`src/rtl/msrv32_pkg.sv`:
```
// Shared constants for the msrv32 machine-mode trap controller.
//   state_e     : controller state encoding
//   PC_SRC_*    : PC mux select codes
//   CAUSE_*     : mcause exception / interrupt codes
//   OPCODE_SYSTEM, FUNCT3_PRIV, FUNCT7_*, RS2_* : SYSTEM instruction decode fields
package msrv32_pkg;

  typedef enum logic [1:0] {
    ST_RESET       = 2'b00,
    ST_OPERATING   = 2'b01,
    ST_TRAP_TAKEN  = 2'b10,
    ST_TRAP_RETURN = 2'b11
  } state_e;

  localparam logic [1:0] PC_SRC_BOOT = 2'b00;
  localparam logic [1:0] PC_SRC_EPC  = 2'b01;
  localparam logic [1:0] PC_SRC_TRAP = 2'b10;
  localparam logic [1:0] PC_SRC_NEXT = 2'b11;

  localparam logic [3:0] CAUSE_INSTR_MISALIGNED = 4'd0;
  localparam logic [3:0] CAUSE_ILLEGAL_INSTR    = 4'd2;
  localparam logic [3:0] CAUSE_BREAKPOINT       = 4'd3;
  localparam logic [3:0] CAUSE_LOAD_MISALIGNED  = 4'd4;
  localparam logic [3:0] CAUSE_STORE_MISALIGNED = 4'd6;
  localparam logic [3:0] CAUSE_ECALL_M          = 4'd11;
  localparam logic [3:0] CAUSE_M_SW_INT         = 4'd3;
  localparam logic [3:0] CAUSE_M_TIMER_INT      = 4'd7;
  localparam logic [3:0] CAUSE_M_EXT_INT        = 4'd11;

  localparam logic [4:0] OPCODE_SYSTEM = 5'b11100;
  localparam logic [2:0] FUNCT3_PRIV   = 3'b000;
  localparam logic [6:0] FUNCT7_ZERO   = 7'b0000000;
  localparam logic [6:0] FUNCT7_MRET   = 7'b0011000;
  localparam logic [4:0] RS2_ECALL     = 5'b00000;
  localparam logic [4:0] RS2_EBREAK    = 5'b00001;
  localparam logic [4:0] RS2_MRET      = 5'b00010;

endpackage

```
`src/rtl/msrv32_trap_cause_enc.sv`:
```
// Combinational trap priority encoder.
// Inputs : fault flags, SYSTEM instruction fields, MIE/mie/mip bits.
// Outputs: valid_o (any exception or enabled interrupt), i_or_e_o, cause_o,
//          mret_o (mret decoded, independent of trap conditions).
module msrv32_trap_cause_enc
  import msrv32_pkg::*;
(
  input  logic       illegal_instr_i,
  input  logic       misaligned_instr_i,
  input  logic       misaligned_load_i,
  input  logic       misaligned_store_i,
  input  logic [4:0] opcode_6_to_2_i,
  input  logic [2:0] funct3_i,
  input  logic [6:0] funct7_i,
  input  logic [4:0] rs2_addr_i,
  input  logic       mie_i,
  input  logic       meie_i,
  input  logic       mtie_i,
  input  logic       msie_i,
  input  logic       meip_i,
  input  logic       mtip_i,
  input  logic       msip_i,
  output logic       valid_o,
  output logic       i_or_e_o,
  output logic [3:0] cause_o,
  output logic       mret_o
);

  logic is_system;
  logic ecall, ebreak;
  logic ext_irq, sw_irq, tmr_irq, irq;

  assign is_system = (opcode_6_to_2_i == OPCODE_SYSTEM) && (funct3_i == FUNCT3_PRIV);
  assign ecall     = is_system && (rs2_addr_i == RS2_ECALL)  && (funct7_i == FUNCT7_ZERO);
  assign ebreak    = is_system && (rs2_addr_i == RS2_EBREAK) && (funct7_i == FUNCT7_ZERO);
  assign mret_o    = is_system && (rs2_addr_i == RS2_MRET)   && (funct7_i == FUNCT7_MRET);

  assign ext_irq = meie_i & meip_i;
  assign sw_irq  = msie_i & msip_i;
  assign tmr_irq = mtie_i & mtip_i;
  assign irq     = mie_i & (ext_irq | sw_irq | tmr_irq);

  always_comb begin
    valid_o  = 1'b1;
    i_or_e_o = 1'b0;
    cause_o  = '0;
    // Exceptions win over interrupts; within each group first match wins.
    if (misaligned_instr_i)      cause_o = CAUSE_INSTR_MISALIGNED;
    else if (illegal_instr_i)    cause_o = CAUSE_ILLEGAL_INSTR;
    else if (ebreak)             cause_o = CAUSE_BREAKPOINT;
    else if (misaligned_load_i)  cause_o = CAUSE_LOAD_MISALIGNED;
    else if (misaligned_store_i) cause_o = CAUSE_STORE_MISALIGNED;
    else if (ecall)              cause_o = CAUSE_ECALL_M;
    else if (irq) begin
      i_or_e_o = 1'b1;
      if (ext_irq)     cause_o = CAUSE_M_EXT_INT;
      else if (sw_irq) cause_o = CAUSE_M_SW_INT;
      else             cause_o = CAUSE_M_TIMER_INT;
    end else begin
      valid_o = 1'b0;
    end
  end

endmodule

```
`src/rtl/msrv32_machine_control.sv`:
```
// Machine-mode trap/return controller: sequences reset, normal issue,
// trap entry and mret for the msrv32 core.
// Inputs : clk_in, reset_n_in (async, active low), fault flags, instr fields,
//          mstatus.MIE, mie.{MEIE,MTIE,MSIE}, mip.{MEIP,MTIP,MSIP}.
// Outputs: pc_src_out, flush_out, trap_taken_out, set_epc_out, set_cause_out,
//          i_or_e_out, cause_out, mie_clear_out, mie_set_out,
//          misaligned_exception_out (comb), instret_inc_out.
module msrv32_machine_control
  import msrv32_pkg::*;
(
  input  logic       clk_in,
  input  logic       reset_n_in,
  input  logic       illegal_instr_in,
  input  logic       misaligned_instr_in,
  input  logic       misaligned_load_in,
  input  logic       misaligned_store_in,
  input  logic [4:0] opcode_6_to_2_in,
  input  logic [2:0] funct3_in,
  input  logic [6:0] funct7_in,
  input  logic [4:0] rs2_addr_in,
  input  logic       mie_in,
  input  logic       meie_in,
  input  logic       mtie_in,
  input  logic       msie_in,
  input  logic       meip_in,
  input  logic       mtip_in,
  input  logic       msip_in,
  output logic [1:0] pc_src_out,
  output logic       flush_out,
  output logic       trap_taken_out,
  output logic       set_epc_out,
  output logic       set_cause_out,
  output logic       i_or_e_out,
  output logic [3:0] cause_out,
  output logic       mie_clear_out,
  output logic       mie_set_out,
  output logic       misaligned_exception_out,
  output logic       instret_inc_out
);

  state_e     state_q, state_d;
  logic       i_or_e_q;
  logic [3:0] cause_q;
  logic       trap_valid, trap_i_or_e, mret;
  logic [3:0] trap_cause;

  msrv32_trap_cause_enc u_cause_enc (
    .illegal_instr_i    (illegal_instr_in),
    .misaligned_instr_i (misaligned_instr_in),
    .misaligned_load_i  (misaligned_load_in),
    .misaligned_store_i (misaligned_store_in),
    .opcode_6_to_2_i    (opcode_6_to_2_in),
    .funct3_i           (funct3_in),
    .funct7_i           (funct7_in),
    .rs2_addr_i         (rs2_addr_in),
    .mie_i              (mie_in),
    .meie_i             (meie_in),
    .mtie_i             (mtie_in),
    .msie_i             (msie_in),
    .meip_i             (meip_in),
    .mtip_i             (mtip_in),
    .msip_i             (msip_in),
    .valid_o            (trap_valid),
    .i_or_e_o           (trap_i_or_e),
    .cause_o            (trap_cause),
    .mret_o             (mret)
  );

  assign misaligned_exception_out = misaligned_instr_in | misaligned_load_in | misaligned_store_in;

  // Traps and mret are only sampled in OPERATING; the 1-cycle states always
  // fall back to OPERATING, so a still-pending irq is re-evaluated there.
  always_comb begin
    state_d = ST_OPERATING;
    if (state_q == ST_OPERATING) begin
      if (trap_valid) state_d = ST_TRAP_TAKEN;
      else if (mret)  state_d = ST_TRAP_RETURN;
    end
  end

  always_ff @(posedge clk_in or negedge reset_n_in) begin
    if (!reset_n_in) begin
      state_q  <= ST_RESET;
      i_or_e_q <= 1'b0;
      cause_q  <= '0;
    end else begin
      state_q <= state_d;
      if (state_q == ST_OPERATING && trap_valid) begin
        i_or_e_q <= trap_i_or_e;
        cause_q  <= trap_cause;
      end
    end
  end

  assign i_or_e_out = i_or_e_q;
  assign cause_out  = cause_q;

  // Moore decode straight from the state register.
  always_comb begin
    pc_src_out      = PC_SRC_BOOT;
    flush_out       = 1'b0;
    trap_taken_out  = 1'b0;
    set_epc_out     = 1'b0;
    set_cause_out   = 1'b0;
    mie_clear_out   = 1'b0;
    mie_set_out     = 1'b0;
    instret_inc_out = 1'b0;
    case (state_q)
      ST_OPERATING: begin
        pc_src_out      = PC_SRC_NEXT;
        instret_inc_out = 1'b1;
      end
      ST_TRAP_TAKEN: begin
        pc_src_out     = PC_SRC_TRAP;
        flush_out      = 1'b1;
        trap_taken_out = 1'b1;
        set_epc_out    = 1'b1;
        set_cause_out  = 1'b1;
        mie_clear_out  = 1'b1;
      end
      ST_TRAP_RETURN: begin
        pc_src_out  = PC_SRC_EPC;
        flush_out   = 1'b1;
        mie_set_out = 1'b1;
      end
      default: begin
        pc_src_out = PC_SRC_BOOT;
        flush_out  = 1'b1;
      end
    endcase
  end

endmodule

```
`config.mk`:
```
export PLATFORM = asap7
export DESIGN_NAME = msrv32_machine_control
export DESIGN_NICKNAME = d
export VERILOG_FILES = /design/src/rtl/msrv32_pkg.sv /design/src/rtl/msrv32_trap_cause_enc.sv /design/src/rtl/msrv32_machine_control.sv
export SDC_FILE = /design/constraint.sdc
export NUM_CORES = 1
export LEC_CHECK = 0
export BUFFER_PORTS_ARGS = -buffer_cell BUFx2_ASAP7_75t_R
export CAP_MARGIN = 40
export CORE_MARGIN = 1.2
export CORE_UTILIZATION = 40
export CORNER = BC
export DETAILED_ROUTE_END_ITERATION = 8
export PLACE_DENSITY_LB_ADDON = 0.08
export SLEW_MARGIN = 20
export SYNTH_ARGS = -nofsm -noshare
export SYNTH_HDL_FRONTEND = slang
export SYNTH_HIERARCHICAL = 1
export SYNTH_MINIMUM_KEEP_SIZE = 0
export SYNTH_SLANG_ARGS = --single-unit
```
`constraint.sdc`:
```
# times in ps, capacitances in fF
create_clock -name clk_in -period 305 [get_ports clk_in]
set_input_delay 76.25 -clock clk_in [delete_from_list [all_inputs] [get_ports clk_in]]
set_output_delay 76.25 -clock clk_in [all_outputs]
set_load 5 [all_outputs]
```
==> results_dict.tcl <==
set metrics [dict create \
    finalSetupViolCount 0 \
    multi_input_area_um2 4.739 \
    yosys.area_share.xor_xnor_pct 0 \
    viasPerCell 5.460 \
    setup.worst_path.end_class "flop" \
    critPathTopFamily "simple AND/OR/NAND/NOR gates" \
    initial_utilization_pct 44.11 \
    avgSynthCellArea_um2 0.1149 \
    wirelength_um 215 \
    syn_area_um2 8.850 \
    cts_tree "built" \
    wire_per_inst_um 1.335 \
    num_antenna_cells 0 \
    maxSlewViolCount 0 \
    reg2reg_slack_ps 173 \
    cts_setup_buffers 0 \
    powerDensity_nw_per_um2 6172 \
    cts-resized-gates 0 \
    regArea_um2 2.654 \
    cts_htree_levels 1 \
    maxSlewHeadroom_pct 82.54 \
    clkTransAtPathRegs_ps 10 \
    synth_warnings 33 \
    place_ws_ps 17.22 \
    seq_area_frac_synth_pct 29.98 \
    synth_comb_area_leader "simple AND/OR/NAND/NOR gates" \
    synth_most_common_cell "INVx1" \
    post-route-drc-count 0 \
    die_area_um2 50.45 \
    fin_nets 163 \
    hold_path_class "reg -> reg" \
    grt_remaining_overflow 0 \
    crit_fanout 7 \
    ctsRootBufferMaster "BUFx2" \
    grt.total_usage_pct 5.348 \
    num_io_pins 48 \
    fin_setup_tns_ps 0 \
    setup_slack_ps 43.15 \
    crit_buf_inv 2 \
    portBuffers 47 \
    synthAdderAreaFrac_pct 0 \
    power.leakage_nw 7.570 \
    crit_chain "BUFx2 > OR5x1 > OR4x2 > OR4x1 > AND4x2 > NAND2x1 > INVx1 > OR3x1 > AO21x2" \
    fp.dieH_um 7.103 \
    max_stage_delay_ps 34 \
    drive_gt1_share_pct 56.59 \
    status "finished, final reports clean" \
    cts_buffer_depth 2 \
    coreArea_um2 20.06 \
    rsz0062_at_grt "false" \
    vias 879 \
    grt_pass1_wl_um 345 \
    worstMarginPinSlew_ps 55.86 \
    fp.dieW_um 7.103 \
    ir_drop_v 0.003842 \
    synth.largest_area_cell "DFFASRHQNx1" \
    worst-setup-path-type "in -> reg" \
    cts_inserted_buffers 3 \
    firstDrtPassIters 3 \
    place_hpwl_um 201.1 \
    critPathLaunchType "input pin" \
    cp.arrival_ps 284 \
    yosysUniqueCellTypes 29 \
    ys_ff_latch 7 \
    fmax_mhz 3819 \
    synthToLayoutAreaGrowth_pct 49.92 \
    synth_top_area_share_pct 29.98 \
    finalClockSkew_ps 1.357 \
    synth.area.top_cells "DFFASRHQNx1 (30%), INVx1 (7.9%), AND4x1 (6.9%)" \
    synthFlopType "DFFASRHQNx1" \
    period_minus_slack_ps 261.8 \
    synth_compound_area_share_pct 19.28 \
    ant_nets 0 \
    grt_pass1_vias 904 \
    hold_viol 0 \
    grt_max_degree 9 \
    period_share_pct 85.85 \
    yosys.area_share.simple_pct 34.27 \
    maxCapViolations 0 \
    cp_slowest_cell "OR5x1" \
    synth_cells 77 \
    drt_iter0_drc 26 \
    cts.sinks 7 \
    cp.required_ps 327 \
    routabilityCongestion 0.4768 \
    ctsHoldBuffers 0 \
    row_count 16 \
    ys_async_sr_fraction_pct 100.0 \
    clk_latency_ps 27 \
    synthTopCellsByCount "INVx1 (16), DFFASRHQNx1 (7), AND4x1 (6)" \
    fillers 124 \
]
[where the power goes]
group	leakage [nW]	total (mW)	switching (mW)	internal, mW
clock network	0.174	0.0294	0.0121	0.0172
registers	0.769	0.0249	0.000454	0.0244
logic	6.63	0.0276	0.0132	0.0144
[stage by stage]
stage                     utilization [%]  hold slack [ps]  cell area, um2  power (mW)  instances
after floorplan                         -            38.12           9.113     0.03940         83
after global placement              64.68            39.79           12.98     0.05284        157
after detailed placement            64.68            40.30           12.98     0.05306        157
after CTS                           66.13            40.44           13.27     0.08227        161
after global routing                66.13            42.25           13.27     0.08528        161
final                               66.13            40.35           13.27     0.08188        161
[layout by cell type (no fill, tap or decap)]
cell,synthesis,layout
AND2x2,4,4
AOI21x1,2,2
AO21x1,1,1
AND4x1,6,6
AND5x1,1,1
TIEHIx1,1,7
BUFx3,0,1
OR4x2,1,1
OA31x2,1,1
AND4x2,2,2
OR3x2,1,1
AO21x2,4,4
INVx3,1,1
NAND2x1,3,3
AO222x2,1,1
AND3x1,1,1
BUFx2,4,51
DFFASRHQNx1,7,7
NOR2x1,2,2
INVx2,1,1
AOI22x1,1,1
OR3x1,4,4
INVx1,16,16
OR2x2,2,2
OA21x2,2,2
OA211x2,1,1
OR4x1,1,1
OR5x1,3,3
OAI21x1,1,1
[registers in the layout, indices dropped and copies added, names as in the netlist]
register,count
cause_out,4
i_or_e_out,1
state_q,2
[layout make-up]
cell class                 instances  area share, %
inverter                          18          6.264
tie                                7          2.308
timing repair buffer              48          26.48
multi-input combinational         45          35.71
tap                               32          7.033
sequential                         7          20.00
clock buffer                       4          2.198
[kinds of logic after synthesis]
group,after synthesis
other,1
AO/OA/AOI/OAI,14
AND/OR/NAND/NOR,31
flip-flops,7
buffers and inverters,24
[routing by layer]
layer	vias to the layer above	global-route usage, %	wire [um]	share of wire (%)
M1	360	-	-	-
M3	63	9.195	87	40
M5	0	4.017	26	12
M6	0	0	0	0
M4	24	4.167	31	14
M2	432	9.400	69	32
M7	-	0	0	0
[worst reg2reg max path: cells and delay by family, from the launching register on]
family          cells  stage delay (ps)
simple gates        1               23
buf+inv             1               12
compound gates      1               21
flops               1               62
[final timing paths]
path | from | endpoint | cells past startpoint
max in group asynchronous | reset_n_in | cause_out[3] | 1
min in group asynchronous | reset_n_in | state_q[0] | 1
hold reg to reg | cause_out[3] | cause_out[3] | 1
hold / removal | cause_out[3] | cause_out[3] | 1
setup / recovery | funct7_in[2] | cause_out[2] | 9
setup reg to reg | state_q[1] | cause_out[2] | 3
No activity file was read; power rests on OpenSTA's default activity.
